[src/rtl/stopwatch_pkg.sv]
// Shared types and constants for the stopwatch run controller.
package stopwatch_pkg;

  typedef enum logic [1:0] {
    IDLE = 2'd0,
    RUN  = 2'd1,
    LAP  = 2'd2,
    STOP = 2'd3
  } state_t;

  typedef logic [3:0] bcd_t;

  localparam bcd_t BCD_MAX = 4'd9;

endpackage

[src/rtl/stopwatch_ctrl_btn_edge.sv]
// Rising-edge detector for one synchronised push-button level.
module btn_edge
  import stopwatch_pkg::*;
(
  input  logic clk,
  input  logic rst,
  input  logic btn,
  output logic evt
);

  logic btn_q;

  always_ff @(posedge clk or posedge rst) begin
    if (rst) btn_q <= 1'b0;
    else     btn_q <= btn;
  end

  // One event per press; holding the button produces nothing more.
  assign evt = btn & ~btn_q;

endmodule

[src/rtl/stopwatch_ctrl.sv]
// Run control, prescaler, lap capture and display mux for a 00..99 BCD stopwatch.
// Define STOPWATCH_AUTOSTOP_EN to stop at 99 instead of wrapping to 00.
module stopwatch_ctrl
  import stopwatch_pkg::*;
#(
  parameter int DIV   = 4,
  parameter int DIV_W = 16
) (
  input  logic       CLK,
  input  logic       RST,
  input  logic       START,
  input  logic       LAP,
  input  logic       CLR,
  input  logic [3:0] CNT1,
  input  logic [3:0] CNT10,
  output logic       CNT_EN,
  output logic       CNT_CLR,
  output logic [3:0] DISP1,
  output logic [3:0] DISP10,
  output logic       RUNNING,
  output logic       LAP_HOLD,
  output logic [1:0] STATE
);

  logic start_evt, lap_evt, clr_evt;
  logic do_start, do_lap, do_clr;
  logic active, counting, wrap, autostop;
  logic [DIV_W-1:0] presc;
  bcd_t lap1, lap10;
  state_t state, state_nx;

  btn_edge u_start (.clk(CLK), .rst(RST), .btn(START), .evt(start_evt));
  btn_edge u_lap   (.clk(CLK), .rst(RST), .btn(LAP),   .evt(lap_evt));
  btn_edge u_clr   (.clk(CLK), .rst(RST), .btn(CLR),   .evt(clr_evt));

  // Same-cycle priority CLR > START > LAP.
  assign do_clr   = clr_evt;
  assign do_start = start_evt & ~clr_evt;
  assign do_lap   = lap_evt & ~clr_evt & ~start_evt;

  assign active = (state == stopwatch_pkg::RUN) || (state == stopwatch_pkg::LAP);
  // Prescaler freezes on the edge that leaves RUN/LAP, so a resume finishes the partial tick.
  assign counting = active & ~do_clr & ~do_start;
  assign wrap     = counting & (presc == DIV_W'(DIV - 1));

`ifdef STOPWATCH_AUTOSTOP_EN
  assign autostop = wrap & (CNT10 == BCD_MAX) & (CNT1 == BCD_MAX);
`else
  assign autostop = 1'b0;
`endif

  always_ff @(posedge CLK or posedge RST) begin
    if (RST) state <= stopwatch_pkg::IDLE;
    else     state <= state_nx;
  end

  always_comb begin
    state_nx = state;
    if (do_clr) begin
      state_nx = stopwatch_pkg::IDLE;
    end else if (autostop) begin
      state_nx = stopwatch_pkg::STOP;
    end else begin
      case (state)
        stopwatch_pkg::IDLE: if (do_start) state_nx = stopwatch_pkg::RUN;
        stopwatch_pkg::RUN: begin
          if (do_start)    state_nx = stopwatch_pkg::STOP;
          else if (do_lap) state_nx = stopwatch_pkg::LAP;
        end
        stopwatch_pkg::LAP: begin
          if (do_start)    state_nx = stopwatch_pkg::STOP;
          else if (do_lap) state_nx = stopwatch_pkg::RUN;
        end
        stopwatch_pkg::STOP: if (do_start) state_nx = stopwatch_pkg::RUN;
        default: state_nx = stopwatch_pkg::IDLE;
      endcase
    end
  end

  always_comb begin
    RUNNING  = active;
    LAP_HOLD = (state == stopwatch_pkg::LAP);
    STATE    = state;
  end

  always_ff @(posedge CLK or posedge RST) begin
    if (RST) begin
      presc   <= '0;
      CNT_EN  <= 1'b0;
      CNT_CLR <= 1'b0;
      lap1    <= '0;
      lap10   <= '0;
    end else begin
      CNT_CLR <= do_clr;
      CNT_EN  <= wrap & ~autostop;
      if (do_clr || wrap) presc <= '0;
      else if (counting)  presc <= presc + DIV_W'(1);
      if ((state == stopwatch_pkg::RUN) && do_lap) begin
        lap1  <= CNT1;
        lap10 <= CNT10;
      end
    end
  end

  assign DISP1  = LAP_HOLD ? lap1  : CNT1;
  assign DISP10 = LAP_HOLD ? lap10 : CNT10;

endmodule

[config.mk]
export PLATFORM = ihp-sg13g2
export DESIGN_NAME = stopwatch_ctrl
export DESIGN_NICKNAME = d
export VERILOG_FILES = /design/src/rtl/stopwatch_pkg.sv /design/src/rtl/stopwatch_ctrl_btn_edge.sv /design/src/rtl/stopwatch_ctrl.sv
export SDC_FILE = /design/constraint.sdc
export NUM_CORES = 1
export LEC_CHECK = 0
export ABC_AREA = 1
export BUFFER_PORTS_ARGS = -buffer_cell sg13g2_buf_4
export CAP_MARGIN = 20
export CORE_UTILIZATION = 55
export DETAILED_ROUTE_END_ITERATION = 10
export PLACE_DENSITY = 0.83
export SLEW_MARGIN = 20
export SYNTH_ARGS = -nofsm -noshare
export SYNTH_HDL_FRONTEND = slang
export SYNTH_SLANG_ARGS = --single-unit
[constraint.sdc]
create_clock -name CLK -period 1.45 [get_ports CLK]
set_input_delay 0.0725 -clock CLK [delete_from_list [all_inputs] [get_ports CLK]]
set_output_delay 0.0725 -clock CLK [all_outputs]
set_load 0.01 [all_outputs]
==> results of run 1 <==
cells in the mapped netlist (all sizes together), types with 3 or more instances:
library cell	instances
dfrbpq	31
nand4	3
nand2	26
inv	25
nor4	3
nor2b	9
nand3	7
nor2	37
nor3	11
buf	3
a21oi	18
o21ai	8
cell type report:
cell class                 count  area share [%]
timing repair buffer          39            14.7
sequential                    31            44.9
multi-input combinational    126            32.2
clock inverter                 1           0.161
inverter                      25            4.13
clock buffer                   9            3.86
cells by family after synthesis:
kind of cell | count (synthesis)
and+or+nand+nor | 100
DFF | 31
buffers and inverters | 28
AOI/OAI and AO/OA | 26
critical path, stage by stage:
cell,delay [ns]
sg13g2_dlygate4sd3_1,0.35
sg13g2_buf_4,0.09
sg13g2_nor2b_1,0.19
sg13g2_nor2_1,0.11
sg13g2_nand2_2,0.07
sg13g2_nor2_1,0.06
sg13g2_nor2_1,0.16
sg13g2_inv_1,0.18
sg13g2_nor3_1,0.12
worst max path at each step:
stage	start	to	slack (ns)	depth (start not counted)
after global placement	presc[0]$_DFFE_PP0P_	presc[15]$_DFFE_PP0P_	0.24	9
after CTS	CLR	presc[3]$_DFFE_PP0P_	0.14	9
after floorplan	STATE[1]$_DFFE_PP0P_	presc[10]$_DFFE_PP0P_	0.33	12
after detailed placement	presc[2]$_DFFE_PP0P_	presc[3]$_DFFE_PP0P_	0.20	8
final	CLR	presc[3]$_DFFE_PP0P_	0.13	9
after global routing	CLR	presc[3]$_DFFE_PP0P_	0.02	9
per-layer routing:
layer   track usage [%]  vias to the layer above
Metal1                -                      716
Metal2             17.5                      614
Metal3             9.63                       36
Metal4            0.219                        0
Metal5                0                        -
what timing repair did:
item                                    4_1_cts  5_1_grt
endpoints found under the setup margin        0        0
hold endpoints to repair                      3        0
resized for setup                             0        0
hold buffers                                  3        0
flip-flops by register name, indices dropped and copies added, names as in the netlist:
signal,count
lap1,4
lap10,4
u_start.btn_q,1
CNT_EN,1
u_lap.btn_q,1
u_clr.btn_q,1
STATE,2
CNT_CLR,1
presc,16
per-stage QoR:
step           worst slack, ns  utilization, %
2_1_floorplan            0.329               -
3_3_place_gp             0.240            66.6
3_5_place_dp             0.204            66.6
4_1_cts                  0.138            70.5
5_1_grt                 0.0151            70.5
6_report                 0.126            70.5
power groups by stage:
stage | logic, µW | registers (µW) | clock network (µW)
final | 429 | 1430 | 414
after global routing | 480 | 1440 | 470
after CTS | 433 | 1430 | 431
after detailed placement | 426 | 1440 | 0
after global placement | 406 | 1440 | 0
after floorplan | 242 | 1430 | 0
==> results.py, run 1 <==
metrics = {
    "finish": {
        "share_of_layout_cells_above_drive_strength_1_pct": 21.6,
        "layout.cells.most_common": "sg13g2_buf_4",
        "final_nets": 245,
        "area_delta_synth_final_pct": 22.1,
        "area.sequential_mm2": 0.00152,
        "finish.instance_area_mm2": 0.00338,
        "fillers": 221,
        "antennaDiodeCount": 0,
        "multi_input_gate_area_mm2": 0.00109,
        "layout.cells.most_common_list": "sg13g2_buf_4, sg13g2_nor2_1, sg13g2_dfrbpq_1, sg13g2_inv_1, sg13g2_nand2_1",
        "final_cells": 231,
    },
    "setup_path": {
        "worstReg2RegEnd": "presc[3]$_DFFE_PP0P_",
        "r2r_slack_ns": 0.18,
        "r2r-start": "presc[2]$_DFFE_PP0P_",
        "timing.critical_path.from_type": "input port",
        "critPathKind": "input port to flop",
        "r2r.worst_path.cells": 8,
        "cp_max_fo": 8,
        "setup.worst_path.end_class": "flop",
        "critical_path_arrival_ns": 1.40,
        "critical_path_required_time_ns": 1.53,
    },
    "sta": {
        "finalSetupTns_ns": 0,
        "hold_violations": 0,
        "setup_failing_eps_final": 0,
        "fin_skew_ns": 0.00290,
        "number_of_max_fanout_violations_in_the_final_report": 0,
        "final.min_clock_period_ns": 1.32,
        "timing.final.max_slew_violations": 0,
        "finalCritPeriodShare_pct": 91.3,
        "tightest_slew_ns": 0.334,
        "rsz0062_at_grt": "false",
        "max_freq_mhz": 755,
        "timing.slew.headroom_pct": 86.7,
        "worst_hold_slack_ns": 0.0405,
    },
    "synth": {
        "synthMuxAreaShare_pct": 0,
        "synthesis.yosys.warnings": 1,
        "yosys.area_share.xor_xnor_pct": 0,
        "post_synth_inst_count": 185,
        "syn-cell-area_mm2": 0.00277,
        "post_synth_and_or_nand_nor_area_fraction_pct": 30.8,
        "synth_seq_area_share_pct": 54.8,
        "post_synth_num_cell_types": 19,
        "syn-num-nets": 198,
        "flops_latches_synth": 31,
        "yosysTopAreaCellShare_pct": 54.8,
        "synth.area.top_cells": "sg13g2_dfrbpq_1, sg13g2_nor2_1, sg13g2_a21oi_1, sg13g2_nand2_1, sg13g2_inv_1",
        "postSynth.topFlopCell": "sg13g2_dfrbpq_1",
        "synthesis.area_per_instance_um2": 15.0,
        "synth_comb_area_leader": "simple AND/OR/NAND/NOR gates",
        "netlist.top_cell.by_area": "sg13g2_dfrbpq_1",
        "synth_compound_area_share_pct": 8.51,
    },
    "clock_network": {
        "cts.reportedPaths.clkPinSlew_ns": 0.04,
        "post-cts-setup-buffers": 0,
        "clock_tree.root_cell": "sg13g2_buf_4",
        "cts.htree.levels": 3,
        "clock_latency_of_the_later_clocked_register_in_the_worst_skew_pair_ns": 0.22,
        "ctsLongestPathBuffers": 2,
        "numCtsBuffers": 9,
        "clock_tree_from_tritoncts": "done",
        "clock_sink_count": 31,
    },
    "power_and_ir_drop": {
        "internal-power_uw": 1790,
        "clkPwrFrac_pct": 18.2,
        "power.leakage_uw": 0.111,
        "switching_power_uw": 482,
        "share_seq_of_total_power_pct": 62.9,
        "finalPower_uw": 2270,
        "worst_ir_drop_vdd_mv": 2.45,
        "sw_frac_of_total_pct": 21.2,
        "p_comb_share_pct": 18.9,
        "power.density_mw_per_mm2": 672,
    },
    "floorplan": {
        "ioPinCount": 27,
        "design.die.area_mm2": 0.0112,
        "die_w_um": 106,
        "placement_rows": 18,
        "initial_util_pct": 57.7,
        "die_height_um": 106,
        "well_tap_count": 0,
        "core_region_area_mm2": 0.00480,
    },
    "route": {
        "avgViaCountPerCell": 5.91,
        "detailed_routed_wire_length_on_metal3_um": 2020,
        "drc": 0,
        "post_route_wl_um": 4760,
        "drc_violation_total_after_the_first_tritonroute_iteration": 75,
        "route.metal4.wl_um": 204,
        "routed_wire_length_per_instance_um": 20.6,
        "route.vias.total": 1366,
        "antenna_left": 0,
        "drt_first_pass_iters": 4,
        "route.top_layer_used": "Metal4",
        "wirelength_metal2_um": 2540,
    },
    "hold_path": {
        "worst_hold_path.num_cells": 3,
        "holdCritStartpoint": "CNT10[1]",
        "worstHoldEndpoint": "lap10[1]$_DFFE_PP0P_",
        "timing.hold.worst.class": "input port to flop",
    },
    "global_routing": {
        "grt-ovfl-total": 0,
        "grt_pass1_wl_um": 7930,
        "first_global_vias": 1328,
        "grt.total_usage_pct": 6.58,
        "number_of_antenna_violations_at_the_first_check_in_global_routing": 0,
        "grt_max_degree": 9,
    },
    "place": {
        "port_bufs": 26,
        "gp_routability_congestion": 0.451,
        "placed_cells_incl_taps": 218,
        "detailed_place_hpwl_um": 3860,
        "placement.cell_area_mm2": 0.00320,
    },
    "run_status": {
        "outcome": "complete, no violations",
    },
    "run": {
        "cap_violations": 0,
    },
}
No activity file was read; power rests on OpenSTA's default activity.
==> run 2, diff against run 1 <==
Settings changed: CORE_MARGIN set to 25.
==> results.py, run 2 (synthesis gave the netlist of run 1 again) <==
metrics = {
    "global_routing": {
        "first_global_vias": 1307,
        "grt-ovfl-total": 0,
        "grt_max_degree": 9,
        "grt_pass1_wl_um": 8040,
        "grt.total_usage_pct": 5.11,
        "number_of_antenna_violations_at_the_first_check_in_global_routing": 0,
    },
    "route": {
        "avgViaCountPerCell": 5.91,
        "routed_wire_length_per_instance_um": 21.3,
        "drc_violation_total_after_the_first_tritonroute_iteration": 141,
        "post_route_wl_um": 4930,
        "detailed_routed_wire_length_on_metal3_um": 2150,
        "route.metal4.wl_um": 191,
        "wirelength_metal2_um": 2580,
        "route.vias.total": 1366,
        "drt_first_pass_iters": 4,
        "route.top_layer_used": "Metal4",
        "drc": 0,
        "antenna_left": 0,
    },
    "setup_path": {
        "critical_path_arrival_ns": 1.34,
        "cp_max_fo": 8,
        "timing.critical_path.from_type": "input port",
        "setup.worst_path.end_class": "flop",
        "critical_path_required_time_ns": 1.52,
        "crit_path_start": "CLR",
        "r2r-start": "presc[0]$_DFFE_PP0P_",
        "critPathKind": "input port to flop",
    },
    "finish": {
        "layout.cells.most_common_list": "sg13g2_buf_4, sg13g2_nor2_1, sg13g2_dfrbpq_1, sg13g2_inv_1, sg13g2_nand2_1",
        "antennaDiodeCount": 0,
        "layout.core_utilization_pct": 71.0,
        "area_delta_synth_final_pct": 22.1,
        "fillers": 223,
        "largest_registers": "presc x16, lap10 x4, lap1 x4",
        "largest_reg_flops": 16,
        "share_of_layout_cells_above_drive_strength_1_pct": 21.6,
        "area.sequential_mm2": 0.00152,
        "layout.cells.most_common": "sg13g2_buf_4",
        "final_nets": 245,
        "multi_input_gate_area_mm2": 0.00109,
        "regMostFlops": "presc",
    },
    "clock_network": {
        "clock_tree.root_cell": "sg13g2_buf_4",
        "clock_tree_from_tritoncts": "done",
        "cts.htree.levels": 3,
        "ctsLongestPathBuffers": 2,
        "post-cts-setup-buffers": 0,
        "clock_latency_of_the_later_clocked_register_in_the_worst_skew_pair_ns": 0.22,
        "clock_sink_count": 31,
        "cts.reportedPaths.clkPinSlew_ns": 0.04,
        "numCtsBuffers": 9,
    },
    "floorplan": {
        "die_height_um": 121,
        "design.die.area_mm2": 0.0146,
        "well_tap_count": 0,
        "core_region_area_mm2": 0.00477,
        "die_w_um": 121,
        "placement_rows": 18,
        "ioPinCount": 27,
        "initial_util_pct": 58.1,
    },
    "sta": {
        "worst_hold_slack_ns": 0.0459,
        "tightest_slew_ns": 0.300,
        "hold_violations": 0,
        "rsz0062_at_grt": "false",
        "number_of_max_fanout_violations_in_the_final_report": 0,
        "final.min_clock_period_ns": 1.27,
        "finalSetupTns_ns": 0,
        "setup_failing_eps_final": 0,
        "timing.slew.headroom_pct": 88.0,
        "timing.final.max_slew_violations": 0,
        "fin_skew_ns": 0.00454,
        "finalCritPeriodShare_pct": 87.3,
        "max_freq_mhz": 790,
    },
    "power_and_ir_drop": {
        "p_comb_share_pct": 18.9,
        "internal-power_uw": 1790,
        "switching_power_uw": 483,
        "clkPwrFrac_pct": 18.3,
        "power.density_mw_per_mm2": 672,
        "worst_ir_drop_vdd_mv": 3.55,
        "finalPower_uw": 2270,
        "power.leakage_uw": 0.109,
        "share_seq_of_total_power_pct": 62.7,
        "sw_frac_of_total_pct": 21.2,
    },
    "run": {
        "cap_violations": 0,
    },
    "hold_path": {
        "timing.hold.worst.class": "input port to flop",
        "holdCritStartpoint": "CNT10[3]",
    },
    "place": {
        "gp_routability_congestion": 0.538,
        "detailed_place_hpwl_um": 3890,
        "port_bufs": 26,
    },
    "run_status": {
        "outcome": "complete, no violations",
    },
}
-- run 2: cell counts in the layout (fill, tap and decap cells not counted) --
Identical to the previous run, type by type.
-- run 2: per-layer routing --
layer | up-vias | global-route usage (%)
Metal5 | - | 0
Metal4 | 0 | 0.0329
Metal3 | 39 | 7.06
Metal2 | 613 | 14.2
Metal1 | 714 | -
-- run 2: layout make-up --
type	instances	share of cell area, %
inverter	25	4.13
multi-input combinational	126	32.2
clock buffer	9	3.86
sequential	31	44.9
clock inverter	1	0.161
timing repair buffer	39	14.7
-- run 2: final timing paths --
kind	endpoint	slack, ns	cells past startpoint
max in group asynchronous	presc[8]$_DFFE_PP0P_	1.01	3
min reg2reg	CNT_CLR$_DFF_PP0_	0.29	1
max	presc[9]$_DFFE_PP0P_	0.18	9
min	lap10[3]$_DFFE_PP0P_	0.05	3
min in group asynchronous	presc[11]$_DFFE_PP0P_	0.14	2
max reg2reg	presc[15]$_DFFE_PP0P_	0.23	9
-- run 2: metrics by stage --
| step | instance area [µm²] | instances | setup slack, ns |
|---|---|---|---|
| after floorplan | 2770 | 185 | 0.329 |
| after global placement | 3200 | 218 | 0.320 |
| after detailed placement | 3200 | 218 | 0.257 |
| after CTS | 3380 | 231 | 0.168 |
| after global routing | 3380 | 231 | 0.0554 |
| final | 3380 | 231 | 0.185 |
-- run 2: what timing repair did --
item,in CTS,in global routing
gates resized for setup,0,0
hold endpoints to repair,3,0
hold buffers,3,0
-- run 2: critical path, cell delays in order --
cell and delay (ns):
sg13g2_dlygate4sd3_1 0.35, sg13g2_buf_4 0.09, sg13g2_nor2b_1 0.18, sg13g2_nor2_1 0.11, sg13g2_nand2_2 0.07, sg13g2_nor2_1 0.05, sg13g2_nor2_1 0.14, sg13g2_inv_1 0.17
sg13g2_nor3_1 0.12
-- run 2: power groups by stage --
| stage | Sequential, µW | Clock, µW | Combinational (µW) |
|---|---|---|---|
| 6_report | 1430 | 417 | 431 |
| 5_1_grt | 1440 | 465 | 488 |
| 4_1_cts | 1430 | 430 | 436 |
| 3_5_place_dp | 1440 | 0 | 421 |
| 3_3_place_gp | 1430 | 0 | 404 |
| 2_1_floorplan | 1430 | 0 | 242 |
==> run 3, diff against run 2 <==
Settings changed: ABC_AREA 1 to 0, CORE_UTILIZATION 55 to 56, PLACE_DENSITY 0.83 to 0.84.
==> results.py, run 3 <==
metrics = {
    "hold_path": {
        "timing.hold.worst.class": "input port to flop",
        "holdCritStartpoint": "CNT10[0]",
    },
    "clock_network": {
        "clock_tree_from_tritoncts": "done",
        "clock_sink_count": 31,
        "clock_tree.root_cell": "sg13g2_buf_4",
        "post-cts-setup-buffers": 0,
        "ctsLongestPathBuffers": 2,
        "cts.htree.levels": 3,
        "clock_latency_of_the_later_clocked_register_in_the_worst_skew_pair_ns": 0.22,
        "cts.reportedPaths.clkPinSlew_ns": 0.04,
        "numCtsBuffers": 9,
    },
    "finish": {
        "layout.cells.most_common_list": "sg13g2_buf_4, sg13g2_dfrbpq_1, sg13g2_mux2_1, sg13g2_nor2_1, sg13g2_a21oi_1",
        "final_nets": 205,
        "share_of_layout_cells_above_drive_strength_1_pct": 22.0,
        "antennaDiodeCount": 0,
        "layout.cells.most_common": "sg13g2_buf_4",
        "largest_reg_flops": 16,
        "largest_registers": "presc x16, lap10 x4, lap1 x4",
        "area_delta_synth_final_pct": 20.9,
        "regMostFlops": "presc",
    },
    "run_status": {
        "outcome": "complete, no violations",
    },
    "place": {
        "detailed_place_hpwl_um": 3730,
        "place_worst_setup_slack_ns": 0.126,
        "port_bufs": 26,
        "gp_routability_congestion": 0.542,
    },
    "sta": {
        "finalSetupTns_ns": 0,
        "finalCritPeriodShare_pct": 90.3,
        "fin_skew_ns": 0.00524,
        "final.min_clock_period_ns": 1.31,
        "rsz0062_at_grt": "false",
        "number_of_max_fanout_violations_in_the_final_report": 0,
        "max_freq_mhz": 763,
        "tightest_slew_ns": 0.360,
        "postLayoutSetupSlackWorst_ns": 0.140,
        "hold_violations": 0,
        "timing.final.max_slew_violations": 0,
        "timing.slew.headroom_pct": 85.6,
        "setup_failing_eps_final": 0,
    },
    "floorplan": {
        "initial_util_pct": 59.1,
        "die_w_um": 121,
        "well_tap_count": 0,
        "placement_rows": 18,
        "ioPinCount": 27,
        "design.die.area_mm2": 0.0146,
        "die_height_um": 121,
        "core_region_area_mm2": 0.00477,
    },
    "setup_path": {
        "setup.worst_path.end_class": "flop",
        "critical_path_required_time_ns": 1.55,
        "critPathKind": "input port to flop",
        "critical_path_arrival_ns": 1.41,
        "r2r-start": "presc[11]$_DFFE_PP0P_",
        "cp_max_fo": 8,
        "timing.critical_path.from_type": "input port",
        "crit_path_start": "LAP",
    },
    "global_routing": {
        "number_of_antenna_violations_at_the_first_check_in_global_routing": 0,
        "first_global_vias": 1232,
        "grt-ovfl-total": 0,
        "grt_max_degree": 9,
        "grt_pass1_wl_um": 7650,
        "grt.total_usage_pct": 4.82,
    },
    "route": {
        "post_route_wl_um": 4700,
        "drc": 0,
        "routed_wire_length_per_instance_um": 24.6,
        "drt_first_pass_iters": 4,
        "drc_violation_total_after_the_first_tritonroute_iteration": 133,
        "avgViaCountPerCell": 6.36,
        "route.vias.total": 1214,
        "antenna_left": 0,
    },
    "synth": {
        "netlist.top_cell.by_area": "sg13g2_dfrbpq_1",
        "ys_top_cells_by_count": "sg13g2_dfrbpq_1, sg13g2_mux2_1, sg13g2_nor2_1",
        "synthesis.area_per_instance_um2": 19.0,
        "post_synth_inst_count": 148,
        "syn-num-nets": 161,
        "synthesis.yosys.warnings": 1,
        "yosysTopAreaCellShare_pct": 53.9,
        "post_synth_num_cell_types": 26,
        "flops_latches_synth": 31,
        "postSynth.topFlopCell": "sg13g2_dfrbpq_1",
        "synthMostInstantiatedCell": "sg13g2_dfrbpq_1",
        "synth_seq_area_share_pct": 53.9,
        "syn-cell-area_mm2": 0.00282,
        "synth.area.top_cells": "sg13g2_dfrbpq_1, sg13g2_mux2_1, sg13g2_nor2_1, sg13g2_xor2_1, sg13g2_a21oi_1",
    },
    "power_and_ir_drop": {
        "worst_ir_drop_vdd_mv": 4.46,
        "power.density_mw_per_mm2": 637,
        "power.leakage_uw": 0.108,
    },
    "run": {
        "cap_violations": 0,
    },
}
-- run 3: cell count changes after synthesis, sizes merged, moves of 4 or more --
cell / change
a21oi: -6
inv: -19
mux2: +17
nand2: -18
nand2b: +4
nor2: -23
nor2b: -7
nor3: -6
xnor2: +4
xor2: +7
-- run 3: cell families after synthesis --
group,synth area share [%]
flip-flops,53.9
multiplexers,10.9
AO/OA/AOI/OAI,7.21
XOR/XNOR,5.67
buffers and inverters,2.38
AND/OR/NAND/NOR,19.9
-- run 3: path summary, 6_finish.rpt --
| kind | cells after the start | to | slack, ns |
|---|---|---|---|
| max | 6 | lap1[2]$_DFFE_PP0P_ | 0.14 |
| min | 2 | lap10[0]$_DFFE_PP0P_ | 0.05 |
| max reg2reg | 6 | presc[6]$_DFFE_PP0P_ | 0.15 |
| min reg2reg | 1 | lap1[3]$_DFFE_PP0P_ | 0.32 |
| max in group asynchronous | 4 | lap10[2]$_DFFE_PP0P_ | 0.85 |
| min in group asynchronous | 2 | presc[3]$_DFFE_PP0P_ | 0.14 |
-- run 3: final cells by class --
cell class,instances,area (µm²)
Clock buffer,9,131
Timing Repair Buffer,37,486
Sequential cell,31,1520
Clock inverter,1,5.44
Fill cell,216,1360
Inverter,6,32.7
Multi-Input combinational cell,107,1230
-- run 3: metal layers --
metal / routed length, µm / vias to the layer above / global-route usage [%]
Metal1: - / 631 / -
Metal2: 2370 / 551 / 12.2
Metal3: 2170 / 32 / 7.56
Metal4: 156 / 0 / 0.0657
Metal5: 0 / - / 0
-- run 3: critical path, cell delays in order --
cell	delay [ns]
sg13g2_dlygate4sd3_1	0.35
sg13g2_buf_4	0.09
sg13g2_nor2b_1	0.21
sg13g2_nand3_1	0.14
sg13g2_nor3_2	0.31
sg13g2_mux2_1	0.24
-- run 3: metrics by stage --
step	cells	area (µm²)	hold WS (ns)	power (µW)	util, %
global placement	178	3220	0.167	1750	67.5
floorplan	148	2820	0.105	1630	-
global route	191	3410	0.0311	2270	71.4
detailed placement	178	3220	0.167	1760	67.5
finish	191	3410	0.0494	2170	71.4
CTS	191	3400	0.0459	2190	71.4
-- run 3: power by group --
part           internal (µW)  switching (µW)
clock network            228             190
logic                    197             156
registers               1340            64.3
total                   1760             410
-- run 3: timing repair --
| action | 4_1_cts | 5_1_grt |
|---|---|---|
| hold endpoints to repair | 3 | 0 |
| resized for setup | 0 | 1 |
| setup endpoints to repair | 0 | 3 |
| hold buffers | 3 | 0 |
